**src/rtl/stream_demux_1ton.sv**
```systemverilog
// stream_demux_1ton: registered 1-to-N stream demultiplexer.
// Each input beat goes to the output channel named by in_sel, or to every
// channel when in_bcast is set. Every output channel is a one-entry
// valid/ready register that can pass a new beat through in the same cycle
// it drains the old one. Beats addressed past the last channel are dropped
// and counted in a saturating counter.
module stream_demux_1ton #(
  parameter int WIDTH = 8,
  parameter int N     = 4,
  parameter int SEL_W = 2,
  parameter int CNT_W = 8
) (
  input  logic               clk,
  input  logic               rst,
  input  logic [WIDTH-1:0]   in_data,
  input  logic [SEL_W-1:0]   in_sel,
  input  logic               in_bcast,
  input  logic               in_valid,
  output logic               in_ready,
  output logic [N*WIDTH-1:0] out_data,
  output logic [N-1:0]       out_valid,
  input  logic [N-1:0]       out_ready,
  output logic [CNT_W-1:0]   drop_count
);

  // Registered output stage: one data/valid slot per channel.
  logic [N*WIDTH-1:0] data_p1;
  logic [N-1:0]       vld_p1;
  logic [CNT_W-1:0]   drop_cnt_p1;

  // Input-side decode.
  logic [N-1:0] free;
  logic [N-1:0] sel_hit;
  logic [N-1:0] load;
  logic         in_range;
  logic         accept;
  logic         drop;

  // Counter increment that sticks at the all-ones value instead of wrapping.
  function automatic logic [CNT_W-1:0] sat_inc(input logic [CNT_W-1:0] v);
    return (&v) ? v : v + CNT_W'(1);
  endfunction

  // One-hot decode of the select; stays all-zero when in_sel names no channel.
  always_comb begin
    sel_hit = '0;
    for (int k = 0; k < N; k++) begin
      sel_hit[k] = (in_sel == SEL_W'(k));
    end
  end

  // Readiness and load enables. A slot is free when it is empty or draining
  // this cycle; broadcast needs every slot free so it is never split.
  always_comb begin
    free     = ~vld_p1 | out_ready;
    in_range = |sel_hit;
    if (in_bcast) begin
      in_ready = &free;
    end else if (in_range) begin
      in_ready = |(sel_hit & free);
    end else begin
      in_ready = 1'b1;
    end
    accept = in_valid & in_ready;
    load   = '0;
    if (accept) begin
      load = in_bcast ? {N{1'b1}} : sel_hit;
    end
    drop = accept & ~in_bcast & ~in_range;
  end

  // ---- stage p1: per-channel slot update and drop counting ----
  always_ff @(posedge clk) begin
    if (rst) begin
      vld_p1      <= '0;
      data_p1     <= '0;
      drop_cnt_p1 <= '0;
    end else begin
      for (int k = 0; k < N; k++) begin
        if (load[k]) begin
          vld_p1[k]                  <= 1'b1;
          data_p1[k*WIDTH +: WIDTH]  <= in_data;
        end else if (out_ready[k]) begin
          vld_p1[k]                  <= 1'b0;
        end
      end
      if (drop) begin
        drop_cnt_p1 <= sat_inc(drop_cnt_p1);
      end
    end
  end

  assign out_data   = data_p1;
  assign out_valid  = vld_p1;
  assign drop_count = drop_cnt_p1;

endmodule

```
**config.mk**
```make
export PLATFORM = ihp-sg13g2
export DESIGN_NAME = stream_demux_1ton
export DESIGN_NICKNAME = d
export VERILOG_FILES = /design/src/rtl/stream_demux_1ton.sv
export SDC_FILE = /design/constraint.sdc
export NUM_CORES = 1
export LEC_CHECK = 0
export BUFFER_PORTS_ARGS = -buffer_cell sg13g2_buf_4
export CAP_MARGIN = 20
export CORE_MARGIN = 20
export CORE_UTILIZATION = 50
export CTS_CLUSTER_SIZE = 6
export DETAILED_ROUTE_END_ITERATION = 16
export PLACE_DENSITY = 0.8
export SKIP_LAST_GASP = 1
export SLEW_MARGIN = 25
export SYNTH_ARGS = -nofsm -noshare
export SYNTH_HDL_FRONTEND = slang
export SYNTH_SLANG_ARGS = --single-unit
```
**constraint.sdc**
```tcl
create_clock -name clk -period 1.3 [get_ports clk]
set_input_delay 0.195 -clock clk [delete_from_list [all_inputs] [get_ports clk]]
set_output_delay 0.195 -clock clk [all_outputs]
set_load 0.02 [all_outputs]
```
**ihp-sg13g2_excerpts/config.mk**
```make
# Excerpt of ihp-sg13g2/config.mk
# A value set with ?= is a default, which the design's own settings replace.
export DONT_USE_CELLS += \
sg13g2_lgcp_1 \
sg13g2_sighold \
sg13g2_slgcp_1 \
sg13g2_dfrbp_2
export CORE_MARGIN ?= 17.5
export PLACE_DENSITY ?= 0.65
export MIN_ROUTING_LAYER    ?= Metal2
export MAX_ROUTING_LAYER    ?= Metal5
```
**ihp-sg13g2_excerpts/tech.lef**
```lef
# Excerpt of ihp-sg13g2/lef/sg13g2_tech.lef
LAYER Metal2
  TYPE ROUTING ;
  DIRECTION VERTICAL ;
  PITCH 0.48 ;
  WIDTH 0.20 ;
END Metal2
LAYER Metal3
  TYPE ROUTING ;
  DIRECTION HORIZONTAL ;
  PITCH 0.42 ;
  WIDTH 0.20 ;
END Metal3
LAYER Metal4
  TYPE ROUTING ;
  DIRECTION VERTICAL ;
  PITCH 0.48 ;
  WIDTH 0.20 ;
END Metal4
LAYER Metal5
  TYPE ROUTING ;
  DIRECTION HORIZONTAL ;
  PITCH 0.42 ;
  WIDTH 0.20 ;
END Metal5
# Excerpt of ihp-sg13g2/lef/sg13g2_stdcell.lef
SITE CoreSite
  CLASS CORE ;
  SIZE 0.48 BY 3.78 ;
END CoreSite
```
**ihp-sg13g2_excerpts/setRC.tcl**
```tcl
# Excerpt of ihp-sg13g2/setRC.tcl
# kohm/um and pF/um, for estimates until the routed wires are extracted.
set_layer_rc -layer Metal2 -resistance 2.53519E-03 -capacitance 1.69121E-04
set_layer_rc -layer Metal3 -resistance 1.54329E-03 -capacitance 1.82832E-04
set_layer_rc -layer Metal4 -resistance 6.31424E-04 -capacitance 1.66454E-04
set_layer_rc -layer Metal5 -resistance 6.84051E-04 -capacitance 8.57431E-05
set_wire_rc -signal -resistance 2.07259E-03 -capacitance 1.73072E-04
set_wire_rc -clock -resistance 2.48603E-03 -capacitance 1.44812E-04
```
**ihp-sg13g2_excerpts/cells.lib**
```liberty
/* Parts of the Liberty data used for synthesis and timing (excerpt, values as in the source).
   Cells: for some kinds of gate, the type with the most total area after synthesis (run 1). Some
   cells of the worst setup path after synthesis (run 1) are included. Delay tables are given for
   some arcs of that path. Where several tables fit an arc's edges, the slowest sets its delay;
   tables that set no delay on this path are left out. Further tables are examples, with their first
   few index points only. Everything else is left out. */
/* ihp-sg13g2/lib/sg13g2_stdcell_typ_1p20V_25C.lib */
library (sg13g2_stdcell_typ_1p20V_25C) {
  delay_model : table_lookup;
  capacitive_load_unit (1,pf);
  leakage_power_unit : "1pW";
  time_unit : "1ns";
  voltage_unit : "1V";
  nom_temperature : 25;
  nom_voltage : 1.2;
  operating_conditions (sg13g2_stdcell_typ_1p20V_25C) {
    process : 1;
    temperature : 25;
    voltage : 1.2;
  }
  lu_table_template (TIMING_DELAY_7x7ds1) {
    variable_1 : input_net_transition;
    variable_2 : total_output_net_capacitance;
  }
  power_lut_template (passive_POWER_7x1ds1) {
    variable_1 : input_transition_time;
  }
  cell (sg13g2_a21o_2) {
    area : 14.5152;
    pin (X) {
      direction : "output";
      function : "((A1*A2)+B1)";
      timing () {
        related_pin : "A2";
        timing_sense : positive_unate;
        timing_type : combinational;
        when : "!B1";
        cell_rise (TIMING_DELAY_7x7ds1) {
          index_1 ("0.0186, 0.0966, 0.174, 0.3294, 0.6408, 1.263, 2.5074");
          index_2 ("0.001, 0.0468, 0.078, 0.1296, 0.216, 0.36, 0.6");
          values ( \
            "0.0900747, 0.167416, 0.211549, 0.283616, 0.403707, 0.603208, 0.934935", \
            "0.124156, 0.202096, 0.246234, 0.318293, 0.438209, 0.637695, 0.969691", \
            "0.149722, 0.229063, 0.273381, 0.345436, 0.465369, 0.66495, 0.996824", \
            "0.188454, 0.271042, 0.315094, 0.387195, 0.507055, 0.706463, 1.0386", \
            "0.245533, 0.334261, 0.378575, 0.450272, 0.570085, 0.769418, 1.10161", \
            "0.321702, 0.424072, 0.469333, 0.54099, 0.65999, 0.859163, 1.19016", \
            "0.418851, 0.542019, 0.590278, 0.66265, 0.783008, 0.982274, 1.31298" \
          );
        }
      }
    }
    pin (A1) {
      direction : "input";
      capacitance : 0.00289873;
    }
    pin (A2) {
      direction : "input";
      capacitance : 0.00289238;
    }
    pin (B1) {
      direction : "input";
      capacitance : 0.00274853;
    }
  }
  cell (sg13g2_dfrbpq_1) {
    area : 48.9888;
    cell_leakage_power : 510.516;
    pin (Q) {
      direction : "output";
      function : "IQ";
    }
    pin (CLK) {
      direction : "input";
      capacitance : 0.00276968;
      internal_power () {
        rise_power (passive_POWER_7x1ds1) {
          index_1 ("0.0186, 0.0966");
          values ( \
            "0.0110468, 0.0106605" \
          );
        }
      }
    }
    pin (D) {
      direction : "input";
      capacitance : 0.00141962;
    }
    pin (RESET_B) {
      direction : "input";
      capacitance : 0.00508666;
    }
    ff (IQ,IQN) {
      clear : "RESET_B'";
      clocked_on : "CLK";
      next_state : "D";
    }
  }
  cell (sg13g2_mux2_1) {
    area : 18.144;
    cell_leakage_power : 246.339;
    pin (X) {
      direction : "output";
      function : "(!S*A0)+(S*A1)";
      timing () {
        related_pin : "S";
        timing_sense : negative_unate;
        timing_type : combinational;
        when : "(A0 * !A1)";
        cell_fall (TIMING_DELAY_7x7ds1) {
          index_1 ("0.0186, 0.0966, 0.174, 0.3294, 0.6408, 1.263, 2.5074");
          index_2 ("0.001, 0.0234, 0.039, 0.0648, 0.108, 0.18, 0.3");
          values ( \
            "0.138607, 0.204684, 0.240811, 0.299048, 0.395457, 0.555442, 0.821987", \
            "0.171992, 0.237997, 0.274246, 0.332492, 0.428918, 0.58914, 0.855724", \
            "0.193266, 0.259153, 0.295551, 0.353757, 0.450214, 0.610351, 0.876965", \
            "0.223782, 0.289763, 0.326061, 0.384371, 0.480781, 0.640974, 0.90745", \
            "0.268417, 0.334422, 0.370815, 0.429111, 0.525507, 0.685743, 0.952196", \
            "0.330238, 0.396961, 0.433315, 0.491585, 0.588106, 0.748273, 1.01484", \
            "0.412935, 0.481315, 0.517845, 0.576458, 0.672935, 0.833431, 1.0999" \
          );
        }
      }
    }
    pin (A0) {
      direction : "input";
      capacitance : 0.00278055;
    }
    pin (A1) {
      direction : "input";
      capacitance : 0.00288461;
    }
    pin (S) {
      direction : "input";
      capacitance : 0.00505031;
    }
  }
  cell (sg13g2_nand2b_1) {
    area : 9.072;
    cell_leakage_power : 128.618;
    pin (Y) {
      direction : "output";
      function : "!(!A_N*B)";
    }
    pin (A_N) {
      direction : "input";
      capacitance : 0.00224218;
    }
    pin (B) {
      direction : "input";
      capacitance : 0.00302537;
    }
  }
  cell (sg13g2_nand3_1) {
    area : 9.072;
    pin (Y) {
      direction : "output";
      function : "!(A*B*C)";
      timing () {
        related_pin : "B";
        timing_sense : negative_unate;
        timing_type : combinational;
        cell_fall (TIMING_DELAY_7x7ds1) {
          index_1 ("0.0186, 0.0966, 0.174, 0.3294, 0.6408, 1.263, 2.5074");
          index_2 ("0.001, 0.0234, 0.039, 0.0648, 0.108, 0.18, 0.3");
          values ( \
            "0.0533148, 0.188643, 0.281644, 0.435409, 0.692412, 1.12095, 1.83511", \
            "0.0793009, 0.223065, 0.316535, 0.470481, 0.727995, 1.15692, 1.87092", \
            "0.0964369, 0.254611, 0.349713, 0.504202, 0.761771, 1.19054, 1.9057", \
            "0.119542, 0.308527, 0.411013, 0.569884, 0.82877, 1.25777, 1.97299", \
            "0.151558, 0.395689, 0.514605, 0.689952, 0.960926, 1.39386, 2.10871", \
            "0.19783, 0.52577, 0.675432, 0.886294, 1.19177, 1.65365, 2.38264", \
            "0.268195, 0.709684, 0.911292, 1.18024, 1.55747, 2.09096, 2.88425" \
          );
        }
      }
    }
    pin (A) {
      direction : "input";
      capacitance : 0.00287977;
    }
    pin (B) {
      direction : "input";
      capacitance : 0.00300949;
    }
    pin (C) {
      direction : "input";
      capacitance : 0.00297917;
    }
  }
  cell (sg13g2_nor2b_1) {
    area : 9.072;
    cell_leakage_power : 130.258;
    pin (Y) {
      direction : "output";
      function : "!(A+!B_N)";
    }
    pin (A) {
      direction : "input";
      capacitance : 0.00292348;
    }
    pin (B_N) {
      direction : "input";
      capacitance : 0.00226593;
    }
  }
}
```
**Yosys cells after proc, flatten, opt, wreduce, memory -nomap -nowiden**

Index checks and enable logic that the tools add are counted.

- $add $sub $neg: 1
- Equality and inequality tests: 3
- Multiplexer cells: 12
- Bitwise operators: 9
- Reduce and logical (&&, ||, !) cells: 10

Operator list:

| cell | count |
|---|---|
| 1-bit two-way mux | 10 |
| 8-bit by 1-bit adder with 8-bit output, second input constant | 1 |
| 4-bit two-way mux | 2 |
| 8-bit AND reduction | 1 |
| 2-bit nonzero test | 4 |
| 4-bit OR reduction | 2 |
| 4-bit bitwise AND | 1 |
| 2-bit == test, second input constant | 2 |
| 4-bit inverter | 1 |
| 4-bit bitwise OR | 1 |
| 4-bit AND reduction | 1 |
| 1-bit bitwise AND | 3 |
| 1-bit inverter | 3 |
| 2-bit by 1-bit == test with 1-bit output, second input constant | 1 |
| 2-bit logical NOT | 1 |
| 2-bit AND reduction | 1 |

- Register bits: 44
- Input bits: 18

**Longest topological paths before layout**

Gate-level depths: netlist (run 1).

- Word-level depth: 10
- Gate-level depth with buffers: 6
- Mapped depth without buffers: 5

**Least setup slack after synthesis (run 1)**

OpenSTA, ideal clock, no wires.

- Kind: input to register
- Start point: input port in_sel[1]
- End point: register data_p1[13] (netlist: out_data[13])
- Library setup time: 0.122 ns
- Arrival time: 1.005 ns
- Required time: 1.178 ns
- Path slack: 0.173 ns
- Stages: 5
- Buffers on the path: 0
- Cell sequence: nand2b_2 a21o_2 nand3_1 nor3_2 mux2_1

- Word-level cells in the longest chain between the ends: 7
- Elaborated cells between the ends (all ways): 12
- Classes of those cells: eq/ne: 3; mux: 4; bitwise: 2; reduce/logical: 3

Ends and longest elaborated chain:

| element | line | RTL |
|---|---|---|
| start: declaration | 16 | `input logic [SEL_W-1:0] in_sel,` |
| 2-bit by 1-bit == test with 1-bit output (tied with other cells) | 48 | `sel_hit[k] = (in_sel == SEL_W'(k));` |
| 4-bit bitwise AND | 60 | `in_ready = \|(sel_hit & free);` |
| 4-bit OR reduction | 60 |  |
| 1-bit two-way mux | 59 | `end else if (in_range) begin` |
| 1-bit two-way mux | 57 | `if (in_bcast) begin` |
| 1-bit bitwise AND | 64 | `accept = in_valid & in_ready;` |
| 4-bit two-way mux (*) | 66 | `if (accept) begin` |
| end signal: indexed assignment | 82 | `data_p1[k*WIDTH +: WIDTH] <= in_data;` |
| end: declaration | 27 | `logic [N*WIDTH-1:0] data_p1;` |

Every way passes the cells marked *; elsewhere a longest branch is shown, timed or not.
A chain may end at the register's enable or synchronous reset.

**Worst setup path in the final report (run 1)**

- Start point: register vld_p1[1] (netlist: out_valid[1])
- End point: output port in_ready

- Word-level cells in the longest chain between the ends: 6
- Elaborated cells between the ends (all ways): 7
- Classes of those cells: mux: 2; bitwise: 3; reduce/logical: 2

Ends and longest elaborated chain:

| element | line | RTL |
|---|---|---|
| start: declaration | 28 | `logic [N-1:0] vld_p1;` |
| start signal: assignment | 75 | `vld_p1 <= '0;` |
| start signal: indexed assignment | 81 | `vld_p1[k] <= 1'b1;` |
| start signal: indexed assignment | 84 | `vld_p1[k] <= 1'b0;` |
| 4-bit inverter (*) | 55 | `free = ~vld_p1 \| out_ready;` |
| 4-bit bitwise OR (*) | 55 |  |
| 4-bit bitwise AND | 60 |  |
| 4-bit OR reduction | 60 |  |
| 1-bit two-way mux | 59 |  |
| 1-bit two-way mux (*) | 57 |  |
| end: declaration | 19 | `output logic in_ready,` |

Marked as above.

**Cells and area after synthesis (run 1), for the excerpt's cell types**

Instances and area:

| library cell | count | area (um^2) |
|---|---|---|
| dfrbpq_1 | 36 | 1763.6 |
| mux2_1 | 24 | 435.5 |
| nor2b_1 | 36 | 326.6 |
| nand2b_1 | 14 | 127.0 |
| a21o_2 | 1 | 14.5 |
| nand3_1 | 1 | 9.1 |
| types not in the excerpt (19) | 59 | 522.5 |
| all cells | 171 | 3198.7 |

**Slew, load and delay along the worst setup path after synthesis (run 1)**

OpenSTA, ideal clock, no wires.

- Kind: input to register
- Arrival at the input port: 0.1950 ns

Arc by arc:

| library cell | pins | transitions | slew at the input (ns) | load capacitance (pF) | cell delay (ns) |
|---|---|---|---|---|---|
| nand2b_2 | A_N to Y | rise to rise | 0.0000 | 0.0086 | 0.0698 |
| a21o_2 | A2 to X | rise to rise | 0.0349 | 0.0062 | 0.1060 |
| nand3_1 | B to Y | rise to fall | 0.0316 | 0.0133 | 0.1327 |
| nor3_2 | B to Y | fall to rise | 0.1389 | 0.0408 | 0.2844 |
| mux2_1 | S to X | rise to fall | 0.2887 | 0.0014 | 0.2171 |

- Arrival time: 1.0050 ns
- Required time: 1.1782 ns
- Path slack: 0.1731 ns

==> metrics, run 1 <==
outcome completed; post-DP HPWL 5.33 mm; via count 1345; wire length per cell 22.9 um; Syn. warnings 1; die width 120 um; Worst Hold Class input pin to register; worst path bufs/invs 1; endpoints failing setup 0; max-slew violations 0; antenna diode instance count 0; Sequential Area 1760 um^2; maximum VDD drop 5.66 mV; Placement Setup Slack 0.0199 ns; WP data arrival 1.00 ns; WS Path Type register to output pin; Worst EP required roughly 1.1 ns; RSZ-0062 raised after global routing no; core area 6020 um^2; fin worst setup slack 0.107 ns; max-fanout violation count 0; DR iter-0 viols 38; cts bufs inserted 9; Vias/cell approximately 5; cells along the critical path nand2b_1 -> a21o_2 -> nand3_1 -> nor2_1 -> buf_4; Residual DRC 0; CTS resizes 0; CTS tree done; FILL cells 276; DRT Pass-1 Iters 4; row count 20; slowest stage delay, CP 0.19 ns; Max Fclk 0.838 GHz; crit path max-delay cell type dfrbpq_1; dominant cells by area after synthesis dfrbpq_1 55%, mux2_1 14%, nor2b_1 10%; Post-DRT Antenna Nets 0; DRT Wirelength 6.34 mm; max cap viols 0; final hold violation count 0; Final Cycle Share 91.7%; Mapped Area 3200 um^2; #FFs+latches synth 36; clk slew on worst S/H paths 0.04 ns; post-synthesis sequential area ratio 55.1%; commonest cells in the netlist 36 x dfrbpq_1, 36 x nor2b_1, 24 x mux2_1, 14 x nand2b_1; Synth cell types 25; Top Ports 63; fin nets 293; CTS Sinks 36; global route overflow 0; area grow syn2layout 38.9%; Metal4 routed WL ~76 um; critical path depth in cells 5; dominant synthesized flop cell dfrbpq_1; Hold-fix buffers, CTS 0; H-tree Lvls 3; CP Launch Type register; PortBufs 54; LEAKAGE 130 nW; initial core utilization 53.1%; worst slew pin tran 0.307 ns; final setup TNS 0 ns; clk_skew 0.00296 ns; worst skew pair latency 0.22 ns; first-pass GRT wire length approximately 9.5 mm; Die Area roughly 14000 um^2; area occupied by multi-input gates 1280 um^2; Metal2 Routed Length 3.57 mm; most area-hungry cell type in the Yosys netlist dfrbpq_1; Slew HR 87.8%; TAP cells 0; clk buf depth 2; Gate Count Post-Synth around 170; Post-CTS Setup Bufs 0; Metal3 wire len 2.70 mm; min Tclk post-route 1.19 ns; routability congestion estimate 0.513; proportion of netlist area held by the largest area contributor 55.1%; Mean Syn Cell Area 18.7 um^2; worst reg-to-reg path cell count 6; GRT Total Usage 6.34%; CTS Root Cell buf_4; crit path max fanout 4; pin count of the biggest net entering global routing 9; initial antenna violation count 0; vias in the first global route between 1000 and 1500; delay-heaviest family, CP simple AND/OR/NAND/NOR gates; Die H 120 um; crit path capture type output pin; share of layout cells above drive strength 1 26.0%; Power per Cell Area 578 nW/um^2; hold path cells 3
[metrics by stage]
stage	instance area [um^2]	hold slack, ns	instances	utilization (%)	power [mW]
after CTS	4440	0.146	277	73.8	2.58
after global routing	4440	0.145	277	73.8	2.66
after detailed placement	4290	0.301	264	71.2	2.07
final	4440	0.153	277	73.8	2.57
after global placement	4290	0.297	264	71.2	2.06
after floorplan	3500	0.301	213	-	1.89
[kinds of logic (layout without fill, tap and decap cells)]
group | Yosys count | count (layout) | synth area share, %
flops | 36 | 36 | 55.1
simple gates | 71 | 71 | 20.4
other cells | 2 | 44 | 0.454
compound gates | 19 | 19 | 5.90
mux | 24 | 24 | 13.6
buf+inv | 19 | 83 | 4.48
[report_power, final]
group / internal, mW / switching [mW]
registers: 1.60 / 0.0287
logic: 0.234 / 0.189
clock network: 0.263 / 0.256
total: 2.09 / 0.474
[worst paths after layout]
| check | startpoint | slack (ns) | end |
|---|---|---|---|
| min reg2reg | out_data[1] | 0.31 | out_data[1] |
| max reg2reg | out_valid[2] | 0.11 | out_data[4] |
| max | out_valid[1] | 0.11 | in_ready |
| min | in_data[3] | 0.15 | out_data[3] |
[state kept, by name, summed over array words and instances, names as in the netlist]
register	cells
out_valid	4
out_data	32
[area by class of cell]
type                    instances  share of cell area [%]
clock inverters                 4                   0.490
inverters                       3                   0.490
repair buffers                 67                    20.5
multi-input cells             114                    28.7
clock buffers                   9                    2.94
tie cells                      44                    7.19
flip-flops and latches         36                    39.7
[layer usage]
metal	GRT usage (%)	up-vias	part of all wire [%]
Metal1	-	751	-
Metal2	16.7	580	56
Metal3	9.60	14	43
Metal4	0	0	1.2
Metal5	0	-	0
[tightest hold or removal path, cell delays in order]
cell     delay (ns)
buf_4          0.06
nand2_1        0.03
a21oi_1        0.05
[cell usage in the layout, fill, tap and decap left out, types with 2 or more instances in the layout]
| cell | instances |
|---|---|
| a21oi_1 | 13 |
| and2_1 | 2 |
| buf_1 | 10 |
| buf_4 | 65 |
| dfrbpq_1 | 36 |
| inv_1 | 6 |
| mux2_1 | 24 |
| nand2_1 | 9 |
| nand2b_1 | 14 |
| nor2_1 | 4 |
| nor2b_1 | 36 |
| o21ai_1 | 2 |
| tiehi | 36 |
| tielo | 8 |
Power figures use the tool's default switching activity.
==> run 2, diff against run 1 <==
--- a/config.mk
+++ b/config.mk
@@ -7,11 +7,12 @@
 export LEC_CHECK = 0
 export BUFFER_PORTS_ARGS = -buffer_cell sg13g2_buf_4
 export CAP_MARGIN = 20
+export CORE_ASPECT_RATIO = 0.6
 export CORE_MARGIN = 20
-export CORE_UTILIZATION = 50
+export CORE_UTILIZATION = 45
 export CTS_CLUSTER_SIZE = 6
 export DETAILED_ROUTE_END_ITERATION = 16
-export PLACE_DENSITY = 0.8
+export PLACE_DENSITY = 0.76
 export SKIP_LAST_GASP = 1
 export SLEW_MARGIN = 25
 export SYNTH_ARGS = -nofsm -noshare
==> constraint.sdc (replaced) <==
create_clock -name clk -period 1 [get_ports clk]
set_input_delay 0.15 -clock clk [delete_from_list [all_inputs] [get_ports clk]]
set_output_delay 0.15 -clock clk [all_outputs]
set_load 0.02 [all_outputs]
==> run 2 against run 1 <==
Net effect: the flow now finishes with violations (setup timing); clock skew is 0.0022 ns higher; combinational power up 47%; via count rose by 3.8%; worst setup slack worse by 0.19 ns; critical path type is now register to register; critical endpoint is now out_valid[1].
==> metrics, run 2 (same netlist as run 1, synthesis figures left out) <==
outcome finished with violations (was completed); violated checks setup timing; RSZ-0062 raised after global routing yes (was no); Hold-fix buffers, CTS 0 (unchanged); Metal3 wire len 3.21 mm (was 2.70 mm); WP data arrival 1.19 ns (was 1.00 ns); pin count of the biggest net entering global routing 9 (unchanged); number of flip-flops in the largest register 32 (unchanged); Worst EP required 1.10 ns (was 1.11 ns); min Tclk post-route ~1.1 ns; TAP cells 0 (unchanged); area grow syn2layout 49.6% (was 38.9%); crit path max-delay cell type dfrbpq_2 (was dfrbpq_1); initial antenna violation count 0 (unchanged); DR iter-0 viols 73 (was 38); Max Fclk around 0.92 GHz; WS Path Type register to register (was register to output pin); Die H 105 um (was 120 um); Residual DRC 0 (unchanged); Die Area 15700 um^2 (was 14400 um^2); clk_skew 0.00520 ns (was 0.00296 ns); FILL cells 309 (was 276); clk buf depth 2 (unchanged); crit path max fanout 2 (was 4); vias in the first global route 1615 (was 1422); max-slew violations 0 (unchanged); crit path capture type register (was output pin); fin worst setup slack -0.0876 ns (was 0.107 ns); Final Cycle Share 109%; delay-heaviest family, CP simple AND/OR/NAND/NOR gates (unchanged); CP dominant cell by count buf_1; area occupied by multi-input gates 1350 um^2 (was 1280 um^2); Slew HR 91.6% (was 87.8%); cell total after placement 283 (was 264); fin nets 321 (was 293); via count 1396 (was 1345); worst slew pin tran 0.212 ns (was 0.307 ns); H-tree Lvls 3 (unchanged); first-pass GRT wire length 10.7 mm (was 9.55 mm); utilization after layout 72.9% (was 73.8%); Post-DRT Antenna Nets 0 (unchanged); Pwr Total 3.45 mW (was 2.57 mW); DRT Pass-1 Iters 4 (unchanged); Vias/cell 4.53 (was 4.86); Sequential Area 1770 um^2 (was 1760 um^2); clk slew on worst S/H paths 0.04 ns (about the same); CP Launch Type register (unchanged); Top Ports 63 (unchanged); CTS Sinks 36 (unchanged); final non-filler cell total 308 (was 277); maximum VDD drop 8.90 mV (was 5.66 mV); CTS Root Cell buf_4 (unchanged); wire length per cell 22.0 um (was 22.9 um); LEAKAGE 143 nW (was 130 nW); Power per Cell Area 722 nW/um^2 (was 578 nW/um^2); initial core utilization 48.8% (was 53.1%); CTS tree done (unchanged); row count 16 (was 20); Metal4 routed WL 3 um (was 76 um); routability congestion estimate 0.506 (was 0.513); core area 6560 um^2 (was 6020 um^2); post-DP HPWL 5.58 mm (was 5.33 mm); die width 149 um (was 120 um); Worst Hold Class input pin to register (unchanged); share of layout cells above drive strength 1 32.5% (was 26.0%); most common cell after layout, fill and taps aside buf_4 (unchanged); final hold violation count 0 (unchanged); max-fanout violation count 0 (unchanged); most frequent cells in the layout 64 x buf_4, 36 x tiehi, 35 x buf_1, 34 x nor2b_1, 32 x dfrbpq_1 (was 65 x buf_4, 36 x nor2b_1, 36 x dfrbpq_1, 36 x tiehi, 24 x mux2_1); Metal2 Routed Length 3.58 mm (was 3.57 mm); max cap viols 0 (unchanged); slowest stage delay, CP 0.18 ns (was 0.19 ns); endpoints failing setup 34 (was 0); antenna diode instance count 0 (unchanged); Placement Setup Slack -0.148 ns (was 0.0199 ns); global route overflow 0 (unchanged); worst skew pair latency 0.22 ns (about the same); DRT Wirelength 6.79 mm (was 6.34 mm); worst path bufs/invs 4 (was 1); cells along the critical path nor2b_2 -> o21ai_1 -> nand3_1 -> buf_2 -> buf_1 -> buf_1 -> buf_1 -> or3_2 -> a21oi_2 (was nand2b_1 -> a21o_2 -> nand3_1 -> nor2_1 -> buf_4); cts bufs inserted 9 (unchanged); hold_ws 0.101 ns (was 0.153 ns); PortBufs 54 (unchanged); GRT Total Usage 6.35% (was 6.34%)
run 2: path summary, 6_finish.rpt:
path / start / endpoint / slack, ns / depth (start not counted)
max: out_valid[0] / out_valid[1] / -0.09 / 9
min: in_data[6] / out_data[6] / 0.10 / 3
max reg2reg: out_valid[0] / out_valid[1] / -0.09 / 9
min reg2reg: out_data[3] / out_data[3] / 0.31 / 2
run 2: area by class of cell:
type / count / share of cell area, %
Clock inverter: 4 / 0.455
Inverter: 3 / 0.455
Clock buffer: 12 / 3.19
Timing Repair Buffer: 95 / 24.0
Tie cell: 44 / 6.67
Multi-Input combinational cell: 114 / 28.3
Sequential cell: 36 / 37.0
run 2: power breakdown:
| part | total (mW) | internal, mW | switching (mW) |
|---|---|---|---|
| Clock | 0.713 | 0.375 | 0.338 |
| Sequential | 2.12 | 2.08 | 0.0365 |
| Combinational | 0.623 | 0.351 | 0.272 |
run 2: repair_timing:
item                                    4_1_cts  5_1_grt
endpoints found under the setup margin       31       36
pin swaps                                     6        9
gates cloned                                  0        0
gates resized for setup                       9        8
setup buffers                                 9        0
run 2: worst reg2reg max path: cells and delay by family (launching register included):
| kind | cells | stage delay (ns) |
|---|---|---|
| AO/OA/AOI/OAI | 2 | 0.11 |
| buffers and inverters | 4 | 0.29 |
| flip-flops | 1 | 0.18 |
| AND/OR/NAND/NOR | 3 | 0.37 |
run 2: through the flow:
step / cell area [um^2] / setup TNS (ns)
2_1_floorplan: 3550 / -1.04
3_3_place_gp: 4470 / -3.20
3_5_place_dp: 4470 / -3.70
4_1_cts: 4750 / -1.09
5_1_grt: 4780 / -4.51
6_report: 4780 / -1.48
run 2: routing by layer:
| layer | track usage, % | vias to the layer above | share of wire (%) |
|---|---|---|---|
| Metal3 | 10.8 | 2 | 47 |
| Metal2 | 15.1 | 582 | 53 |
| Metal4 | 0 | 0 | 0.044 |
| Metal5 | 0 | - | 0 |
| Metal1 | - | 812 | - |
